### src/rtl/mem_arb_pkg.sv
// Shared types for the unified-SRAM IF/LS arbiter.
// Owner tags, arbiter states and the word-offset constant.
package mem_arb_pkg;

    typedef enum logic [1:0] {
        OWN_NONE = 2'd0,
        OWN_IF   = 2'd1,
        OWN_LS   = 2'd2
    } owner_e;

    typedef enum logic {
        LS_PRIO  = 1'b0,
        IF_FORCE = 1'b1
    } arb_state_e;

    localparam int WORD_OFFSET_W = 2;

    // Response tag: who owns the return slot, and whether it was a store.
    typedef struct packed {
        owner_e owner;
        logic   store;
    } tag_t;

endpackage

### src/rtl/mem_arb_if.sv
// Requester (IF/LS) and SRAM bus bundle for mem_arbiter.
// slave = arbiter side, master = core/SRAM side.
interface mem_arb_if
    import mem_arb_pkg::*;
#(
    parameter int ADDR_W = 16,
    parameter int DATA_W = 32
) ();

    logic                        if_req;
    logic [ADDR_W-1:0]           if_addr;
    logic                        if_gnt;
    logic                        if_rvalid;
    logic [DATA_W-1:0]           if_rdata;

    logic                        ls_req;
    logic                        ls_we;
    logic [3:0]                  ls_wstrb;
    logic [ADDR_W-1:0]           ls_addr;
    logic [DATA_W-1:0]           ls_wdata;
    logic                        ls_gnt;
    logic                        ls_rvalid;
    logic [DATA_W-1:0]           ls_rdata;

    logic                        sram_ce;
    logic [3:0]                  sram_we;
    logic [ADDR_W-WORD_OFFSET_W-1:0] sram_addr;
    logic [DATA_W-1:0]           sram_wdata;
    logic [DATA_W-1:0]           sram_rdata;

    modport slave (
        input  if_req, if_addr,
        output if_gnt, if_rvalid, if_rdata,
        input  ls_req, ls_we, ls_wstrb, ls_addr, ls_wdata,
        output ls_gnt, ls_rvalid, ls_rdata,
        output sram_ce, sram_we, sram_addr, sram_wdata,
        input  sram_rdata
    );

    modport master (
        output if_req, if_addr,
        input  if_gnt, if_rvalid, if_rdata,
        output ls_req, ls_we, ls_wstrb, ls_addr, ls_wdata,
        input  ls_gnt, ls_rvalid, ls_rdata,
        input  sram_ce, sram_we, sram_addr, sram_wdata,
        output sram_rdata
    );

endinterface

### src/rtl/mem_arb_tag_pipe.sv
// SRAM_LAT-deep shift register of response tags with synchronous flush.
// tag_out is the tag whose SRAM data is on sram_rdata this cycle.
module mem_arb_tag_pipe
    import mem_arb_pkg::*;
#(
    parameter int SRAM_LAT = 1
) (
    input  logic clk,
    input  logic flush,
    input  tag_t tag_in,
    output tag_t tag_out
);

    tag_t stage_q [SRAM_LAT];

    always_ff @(posedge clk) begin
        if (flush) begin
            for (int i = 0; i < SRAM_LAT; i++) begin
                stage_q[i] <= '0;
            end
        end else begin
            stage_q[0] <= tag_in;
            for (int i = 1; i < SRAM_LAT; i++) begin
                stage_q[i] <= stage_q[i-1];
            end
        end
    end

    assign tag_out = stage_q[SRAM_LAT-1];

endmodule

### src/rtl/mem_arbiter.sv
// IF/LS arbiter for one single-port unified SRAM with fetch starvation guard.
// Optional MEM_ARB_DIFFTEST_EN adds registered store-trace outputs dt_*.
module mem_arbiter
    import mem_arb_pkg::*;
#(
    parameter int ADDR_W     = 16,
    parameter int DATA_W     = 32,
    parameter int SRAM_LAT   = 1,
    parameter int STARVE_MAX = 4
) (
    input  logic              clk,
    input  logic              rst,
    mem_arb_if.slave          bus
`ifdef MEM_ARB_DIFFTEST_EN
    ,
    output logic [3:0]        dt_wen,
    output logic [ADDR_W-1:0] dt_waddr,
    output logic [DATA_W-1:0] dt_wdata
`endif
);

    arb_state_e state_q;
    arb_state_e state_d;
    logic [3:0] cnt_q;
    logic [3:0] cnt_d;
    logic       gnt_if;
    logic       gnt_ls;
    logic       st_gnt;
    tag_t       tag_in;
    tag_t       tag_out;
    logic       if_hit;
    logic       ls_hit;
    logic       unused_addr_lsb;

    always_comb begin
        state_d = state_q;
        cnt_d   = '0;
        gnt_if  = 1'b0;
        gnt_ls  = 1'b0;
        if (!rst) begin
            unique case (state_q)
                LS_PRIO: begin
                    if (bus.ls_req) begin
                        gnt_ls = 1'b1;
                        // IF denied: count it, or force IF next cycle
                        if (bus.if_req) begin
                            if (cnt_q == 4'(STARVE_MAX - 1)) begin
                                state_d = IF_FORCE;
                            end else begin
                                cnt_d = cnt_q + 4'd1;
                            end
                        end
                    end else if (bus.if_req) begin
                        gnt_if = 1'b1;
                    end
                end
                IF_FORCE: begin
                    state_d = LS_PRIO;
                    if (bus.if_req) begin
                        gnt_if = 1'b1;
                    end else if (bus.ls_req) begin
                        gnt_ls = 1'b1;
                    end
                end
                default: state_d = LS_PRIO;
            endcase
        end
    end

    always_ff @(posedge clk) begin
        if (rst) begin
            state_q <= LS_PRIO;
            cnt_q   <= '0;
        end else begin
            state_q <= state_d;
            cnt_q   <= cnt_d;
        end
    end

    assign st_gnt = gnt_ls & bus.ls_we;

    assign bus.if_gnt     = gnt_if;
    assign bus.ls_gnt     = gnt_ls;
    assign bus.sram_ce    = gnt_if | gnt_ls;
    assign bus.sram_we    = st_gnt ? bus.ls_wstrb : 4'b0000;
    assign bus.sram_wdata = bus.ls_wdata;
    assign bus.sram_addr  = gnt_if
        ? bus.if_addr[ADDR_W-1:WORD_OFFSET_W]
        : bus.ls_addr[ADDR_W-1:WORD_OFFSET_W];

    assign unused_addr_lsb = ^{bus.if_addr[WORD_OFFSET_W-1:0],
                               bus.ls_addr[WORD_OFFSET_W-1:0]};

    always_comb begin
        tag_in.owner = OWN_NONE;
        tag_in.store = st_gnt;
        if (gnt_if) begin
            tag_in.owner = OWN_IF;
        end else if (gnt_ls) begin
            tag_in.owner = OWN_LS;
        end
    end

    mem_arb_tag_pipe #(
        .SRAM_LAT (SRAM_LAT)
    ) u_tag_pipe (
        .clk     (clk),
        .flush   (rst),
        .tag_in  (tag_in),
        .tag_out (tag_out)
    );

    // Responses are masked while rst is held so nothing leaks mid-flush.
    assign if_hit = !rst && (tag_out.owner == OWN_IF);
    assign ls_hit = !rst && (tag_out.owner == OWN_LS);

    assign bus.if_rvalid = if_hit;
    assign bus.ls_rvalid = ls_hit;
    assign bus.if_rdata  = if_hit ? bus.sram_rdata : '0;
    assign bus.ls_rdata  = (ls_hit && !tag_out.store)
        ? bus.sram_rdata : '0;

`ifdef MEM_ARB_DIFFTEST_EN
    logic [3:0]        dt_wen_q;
    logic [ADDR_W-1:0] dt_waddr_q;
    logic [DATA_W-1:0] dt_wdata_q;

    always_ff @(posedge clk) begin
        if (rst || !st_gnt) begin
            dt_wen_q   <= '0;
            dt_waddr_q <= '0;
            dt_wdata_q <= '0;
        end else begin
            dt_wen_q   <= bus.ls_wstrb;
            dt_waddr_q <= {bus.ls_addr[ADDR_W-1:WORD_OFFSET_W],
                           {WORD_OFFSET_W{1'b0}}};
            dt_wdata_q <= bus.ls_wdata;
        end
    end

    assign dt_wen   = rst ? '0 : dt_wen_q;
    assign dt_waddr = rst ? '0 : dt_waddr_q;
    assign dt_wdata = rst ? '0 : dt_wdata_q;
`endif

endmodule

### src/flat_wrapper.sv
// flat-port wrapper written by rule: the top's interface ports become plain ports
module mem_arbiter_flat import mem_arb_pkg::*;
#(
    parameter int ADDR_W     = 16,
    parameter int DATA_W     = 32,
    parameter int SRAM_LAT   = 1,
    parameter int STARVE_MAX = 4
)
  (clk, rst, bus_if_req, bus_if_addr, bus_if_gnt, bus_if_rvalid, bus_if_rdata, bus_ls_req, bus_ls_we, bus_ls_wstrb, bus_ls_addr, bus_ls_wdata, bus_ls_gnt, bus_ls_rvalid, bus_ls_rdata, bus_sram_ce, bus_sram_we, bus_sram_addr, bus_sram_wdata, bus_sram_rdata);
  mem_arb_if #(.ADDR_W(ADDR_W), .DATA_W(DATA_W)) bus_i ();
  input  logic clk;
  input  logic rst;
  input wire logic [$bits(bus_i.if_req)-1:0] bus_if_req;
  input wire logic [$bits(bus_i.if_addr)-1:0] bus_if_addr;
  output wire logic [$bits(bus_i.if_gnt)-1:0] bus_if_gnt;
  output wire logic [$bits(bus_i.if_rvalid)-1:0] bus_if_rvalid;
  output wire logic [$bits(bus_i.if_rdata)-1:0] bus_if_rdata;
  input wire logic [$bits(bus_i.ls_req)-1:0] bus_ls_req;
  input wire logic [$bits(bus_i.ls_we)-1:0] bus_ls_we;
  input wire logic [$bits(bus_i.ls_wstrb)-1:0] bus_ls_wstrb;
  input wire logic [$bits(bus_i.ls_addr)-1:0] bus_ls_addr;
  input wire logic [$bits(bus_i.ls_wdata)-1:0] bus_ls_wdata;
  output wire logic [$bits(bus_i.ls_gnt)-1:0] bus_ls_gnt;
  output wire logic [$bits(bus_i.ls_rvalid)-1:0] bus_ls_rvalid;
  output wire logic [$bits(bus_i.ls_rdata)-1:0] bus_ls_rdata;
  output wire logic [$bits(bus_i.sram_ce)-1:0] bus_sram_ce;
  output wire logic [$bits(bus_i.sram_we)-1:0] bus_sram_we;
  output wire logic [$bits(bus_i.sram_addr)-1:0] bus_sram_addr;
  output wire logic [$bits(bus_i.sram_wdata)-1:0] bus_sram_wdata;
  input wire logic [$bits(bus_i.sram_rdata)-1:0] bus_sram_rdata;
  assign bus_i.if_req = bus_if_req;
  assign bus_i.if_addr = bus_if_addr;
  assign bus_if_gnt = bus_i.if_gnt;
  assign bus_if_rvalid = bus_i.if_rvalid;
  assign bus_if_rdata = bus_i.if_rdata;
  assign bus_i.ls_req = bus_ls_req;
  assign bus_i.ls_we = bus_ls_we;
  assign bus_i.ls_wstrb = bus_ls_wstrb;
  assign bus_i.ls_addr = bus_ls_addr;
  assign bus_i.ls_wdata = bus_ls_wdata;
  assign bus_ls_gnt = bus_i.ls_gnt;
  assign bus_ls_rvalid = bus_i.ls_rvalid;
  assign bus_ls_rdata = bus_i.ls_rdata;
  assign bus_sram_ce = bus_i.sram_ce;
  assign bus_sram_we = bus_i.sram_we;
  assign bus_sram_addr = bus_i.sram_addr;
  assign bus_sram_wdata = bus_i.sram_wdata;
  assign bus_i.sram_rdata = bus_sram_rdata;
  mem_arbiter #(.ADDR_W(ADDR_W), .DATA_W(DATA_W), .SRAM_LAT(SRAM_LAT), .STARVE_MAX(STARVE_MAX)) u_core (.clk(clk), .rst(rst), .bus(bus_i));
endmodule
### config.mk
export PLATFORM = asap7
export DESIGN_NAME = mem_arbiter_flat
export DESIGN_NICKNAME = d
export VERILOG_FILES = /design/src/rtl/mem_arb_pkg.sv /design/src/rtl/mem_arb_if.sv /design/src/rtl/mem_arb_tag_pipe.sv /design/src/rtl/mem_arbiter.sv /design/src/flat_wrapper.sv
export SDC_FILE = /design/constraint.sdc
export NUM_CORES = 1
export LEC_CHECK = 0
export ABC_AREA = 0
export BUFFER_PORTS_ARGS = -buffer_cell BUFx4_ASAP7_75t_R
export CORE_UTILIZATION = 28
export CORNER = WC
export DETAILED_ROUTE_END_ITERATION = 8
export MAX_ROUTING_LAYER = M5
export PLACE_DENSITY = 0.76
export SKIP_CTS_REPAIR_TIMING = 1
export SLEW_MARGIN = 20
export SYNTH_ARGS = -nofsm -noshare
export SYNTH_HDL_FRONTEND = slang
export SYNTH_SLANG_ARGS = --single-unit
### constraint.sdc
# times in ps, capacitances in fF
create_clock -name clk -period 297 [get_ports clk]
set_input_delay 74.25 -clock clk [delete_from_list [all_inputs] [get_ports clk]]
set_output_delay 74.25 -clock clk [all_outputs]
set_load 3 [all_outputs]
After elaboration in Yosys (flattened, before gate mapping):

Memory sizes are Yosys's and may differ from the RTL's.
Index checks and enable logic that the tools add are counted.

* mux-type cells: 23
* add/sub/neg operators: 1
* reduce and logical (&&, ||, !) cells: 7
* equality and inequality tests: 3
* bitwise operators: 5

Operator list (number)
* 32-bit two-way mux: 2
* 14-bit two-way mux: 1
* 1-bit two-way mux: 13
* 1-bit one-hot mux with 2 select lines: 3
* 5-bit OR reduction: 1
* 4-bit by 1-bit adder with 4-bit output, second input constant: 1
* 4-bit by 2-bit == test with 1-bit output, second input constant: 1
* 2-bit two-way mux: 2
* 4-bit two-way mux: 1
* 1-bit logical AND: 3
* 3-bit two-way mux: 1
* 1-bit inverter: 3
* 3-bit OR reduction: 1
* 2-bit by 1-bit == test with 1-bit output, second input constant: 1
* 2-bit == test, second input constant: 1
* 1-bit logical NOT: 2
* 1-bit bitwise AND: 1
* 1-bit OR: 1

* bits in writable memories: 3
* register bits: 5
* output and inout bits: 119
* memories: 1

Memories
* u_core.u_tag_pipe.stage_q: words 1, width 3, rd ports 1, clocked after memory_dff 0, wr ports 1, line mem_arb_tag_pipe.sv:14 `tag_t stage_q [SRAM_LAT];`

Logic depth before layout (Yosys ltp):

* word-level depth: 7
* mapped depth: 5
* mapped depth without buffers: 3

By module:

From an unflattened synthesis, not the netlist that was laid out.

* cell total of the unflattened synthesis: 183
* area total of the unflattened synthesis: 19.421 µm²

By module, submodules not included
* mem_arbiter: seq. area each 1.458 µm², instances 1, cells an instance 173, area an instance 17.904 µm²
* mem_arb_tag_pipe: seq. area each 0.875 µm², instances 1, cells an instance 10, area an instance 1.516 µm²

Worst setup path before layout:

Ideal clock, no wire load.

* path kind: flip-flop to output port
* start: register u_core.state_q
* end: output port bus_sram_addr[10]
* slack: -39.8 ps
* cell stages (with the launch flop): 5
* required time: 222.8 ps
* data arrival time: 262.6 ps
* cells stage by stage: DFFHQNx1 NAND2x2 BUFx6f AND4x1 AO21x1

* word-level cells in the longest chain between the ends: 4

RTL lines
* from (decl): line mem_arbiter.sv:22 `arb_state_e state_q;`
* from (signal assigned): line mem_arbiter.sv:75 `state_q <= state_d;`
* 1-bit inverter: line mem_arbiter.sv:41 `unique case (state_q)`
* 1-bit one-hot mux with 2 select lines *: line mem_arbiter.sv:41
* 1-bit two-way mux *: line mem_arbiter.sv:40 `if (!rst) begin`
* 14-bit two-way mux *: line mem_arbiter.sv:88 `? bus.if_addr[ADDR_W-1:WORD_OFFSET_W]`
* to (decl): line flat_wrapper.sv:28 `output wire logic [$bits(bus_i.sram_addr)-1:0] bus_sram_addr;`

Every way passes the cells marked *; elsewhere a longest branch is shown, timed or not.

Worst setup path after layout:

* start: memory u_core.u_tag_pipe.stage_q[0][2] (netlist name)
* end: output port bus_ls_rdata[0]

* word-level cells in the longest chain between the ends: 5

RTL lines
* from (decl): line mem_arb_tag_pipe.sv:14
* memory 1 x 3 bit
* 2-bit == test: line mem_arbiter.sv:115 `assign ls_hit = !rst && (tag_out.owner == OWN_LS);`
* 1-bit logical AND: line mem_arbiter.sv:115
* 1-bit logical AND: line mem_arbiter.sv:120 `assign bus.ls_rdata = (ls_hit && !tag_out.store)`
* 32-bit two-way mux: line mem_arbiter.sv:121 `? bus.sram_rdata : '0;`
* to (decl): line flat_wrapper.sv:25 `output wire logic [$bits(bus_i.ls_rdata)-1:0] bus_ls_rdata;`

No other way between the ends.

==> impl_metrics.yaml <==
outcome:
  status: "finished, violations left"
  violations: "negative setup slack"
cells_and_area:
  postLayoutCellArea_sq_um: 39.5
  fin_nets: 422
  multi_input_area_sq_um: 14.1
  final_core_util: 0.641
  areaGrowthSynthToFinish_pct: 123
  layout-drive-gt1-share: 0.905
  n_antenna_cell: 0
  seqCellArea_sq_um: 2.33
  fill_cells: 304
clocking:
  htree_levels: 1
  cts_sinks: 8
  cts_tree: "built"
  clk_latency_ps: 56
  cts_root_buf: "BUFx2"
  clockBufferDepth: 2
  clkTransAtPathRegs_ps: 24
  cts_buffers: 3
yosys:
  synth_seq_area_share: 0.132
  synth_area_leaders: "AND2x2, BUFx2, DFFHQNx1, AND4x1, AO21x1"
  yosys_warnings: 1
  synth_top_area_frac: 0.336
  synth_top_cells_by_count: "AND2x2, BUFx2, AND4x1"
  async_flop_share: 0
  synth.avg_cell_area_sq_um: 0.0995
  synth.most_common_cell: "AND2x2"
  synth_fp_nets: 283
  synth_area_sq_um: 17.7
  ys_seq_elements: 8
  netlist_instances: 178
  yosysUniqueCellTypes: 23
  ys.flop_type: "DFFHQNx1"
  synth_top_area_cell: "AND2x2"
power_and_ir_drop:
  leakage_nw: 896
  ir_drop_mv: 0.876
  power_mw: 0.123
  p_int_mw: 0.0834
  seqPwrFrac: 0.213
  power_density_nw_per_um2: 3100
  pwr-share-clk: 0.136
  p_sw_frac: 0.312
  combPwrFrac: 0.651
  p_switching_mw: 0.0382
sta:
  fin_crit_sh: 1.44
  worst_slack_ps: -130
  fmax_ghz: 2.34
  rsz0062_at_grt: "yes"
  period_minus_slack_ps: 427
  slew_headroom: 0.694
  final-setup-viol-count: 86
  hold_violations: 0
  drv_slew: 0
  clock_skew_ps: 2.69
  tightestPinTransition_ps: 98.0
floorplanning:
  die_area_sq_um: 99.1
  num_rows: 29
  die_x_microns: 9.95
  die_h_microns: 9.95
  ios: 224
  core_region_area_sq_um: 61.7
  start_util: 0.287
setup_path:
  max_stage_delay_ps: 84
  cp_slowest_cell: "DFFHQNx1"
  arrival_ps: 353
  crit_required_ps: 223
  r2r-start: "u_core.state_q"
  worst_setup_path_start_kind: "register"
  r2r_slack_ps: 21
  reg2regPathDepth: 4
  setup.worst_path.class: "register to output pin"
  cpLargestDelayFamily: "simple AND/OR/NAND/NOR gates"
  path_max_fanout: 9
  critPathBufInv: 3
  endpoint_kind: "output pin"
  rr_endpoint: "u_core.u_tag_pipe.stage_q[0][0]"
  path_cells: "INVx1 -> AND4x2 -> BUFx6f -> AND2x2 -> BUFx4"
drt:
  post-route-drc-count: 0
  drt_first_pass_iters: 3
  vias: 2157
  detail-route-antenna-nets: 0
  routed_wl_microns: 715
  drtIter0Drc: 66
  wl_per_cell_microns: 1.92
  via_per_inst: 5.78
global_routing:
  grt_pass1_wl_microns: 956
  grt_overflow: 0
  grt_start_max_net_pins: 34
  grt_pass1_vias: 1980
  grtUsageTotal: 0.0961
place:
  dp_hpwl_microns: 556
  place.port_buffers: 155
  placed_area_sq_um: 35.3
  place_congestion: 0.564
  place_ws_ps: -98.6
hold_path:
  hold_depth: 2
  min_path_type: "input port to register"
  hold_path_startpoint: "bus_ls_we"
  whs_endpoint: "u_core.u_tag_pipe.stage_q[0][0]"
run:
  cap_violations: 0
[through the flow]
step                      setup TNS [ps]  hold slack (ps)  cells
after CTS                         -10161             68.8    364
after global placement             -6818             87.1    361
after global routing              -10400             64.3    373
final                              -9369             67.8    373
after detailed placement           -6865             87.9    361
after floorplan                     -947             83.8    178
[flip-flops by register name, indices dropped and copies added (netlist names)]
signal	cells
u_core.u_tag_pipe.stage_q	3
u_core.cnt_q	4
u_core.state_q	1
[cell families after synthesis]
logic type	after synthesis	synth area share
flops	8	0.132
compound gates	18	0.0947
simple gates	97	0.510
buf+inv	53	0.245
xor+xnor	2	0.0181
[placed cells by master, fill, tap and decap left out, drive strengths merged]
master  count
NOR2        2
INV         7
XNOR2       1
NAND3       1
BUF       180
AO21       14
OR3         1
NAND2       1
AND2       68
OA211       2
AND3       10
DFFHQN      8
OA21        2
XOR2        1
AND4       17
[worst max path at each step]
| stage | start | end | depth (start not counted) |
|---|---|---|---|
| 2_1_floorplan | u_core.state_q | bus_sram_addr[10] | 4 |
| 3_3_place_gp | rst | bus_ls_rdata[24] | 6 |
| 3_5_place_dp | rst | bus_ls_rdata[23] | 6 |
| 4_1_cts | u_core.u_tag_pipe.stage_q[0][2] | bus_ls_rdata[23] | 5 |
| 5_1_grt | u_core.u_tag_pipe.stage_q[0][2] | bus_ls_rdata[0] | 5 |
| 6_report | u_core.u_tag_pipe.stage_q[0][2] | bus_ls_rdata[0] | 5 |
[power by group through the flow]
stage	combinational (mW)	clock [mW]	sequential (mW)
2_1_floorplan	0.0434	0	0.0269
3_3_place_gp	0.0683	0	0.0269
3_5_place_dp	0.0687	0	0.0269
4_1_cts	0.0688	0.0164	0.0261
5_1_grt	0.0825	0.0181	0.0261
6_report	0.0798	0.0166	0.0261
[routing by layer]
| metal | wire [microns] | global-route usage | vias to the layer above |
|---|---|---|---|
| M1 | - | - | 823 |
| M2 | 268 | 0.155 | 989 |
| M3 | 273 | 0.112 | 196 |
| M4 | 87 | 0.0517 | 149 |
| M5 | 85 | 0.0513 | 0 |
| M6 | 0 | - | 0 |
| M7 | 0 | - | - |
[worst reg2reg max path, stage delays in order (launching register included)]
cell      delay [ps]
DFFHQNx1         100
BUFx3             44
OA211x2           62
BUFx3             38
AND2x2            29
[area by class of cell]
type | count | area share
well taps | 58 | 0.0428
flip-flops and latches | 8 | 0.0590
inverters | 7 | 0.0114
repair buffers | 177 | 0.524
multi-input cells | 120 | 0.357
clock buffers | 3 | 0.00553
No activity file was read; power rests on OpenSTA's default activity.
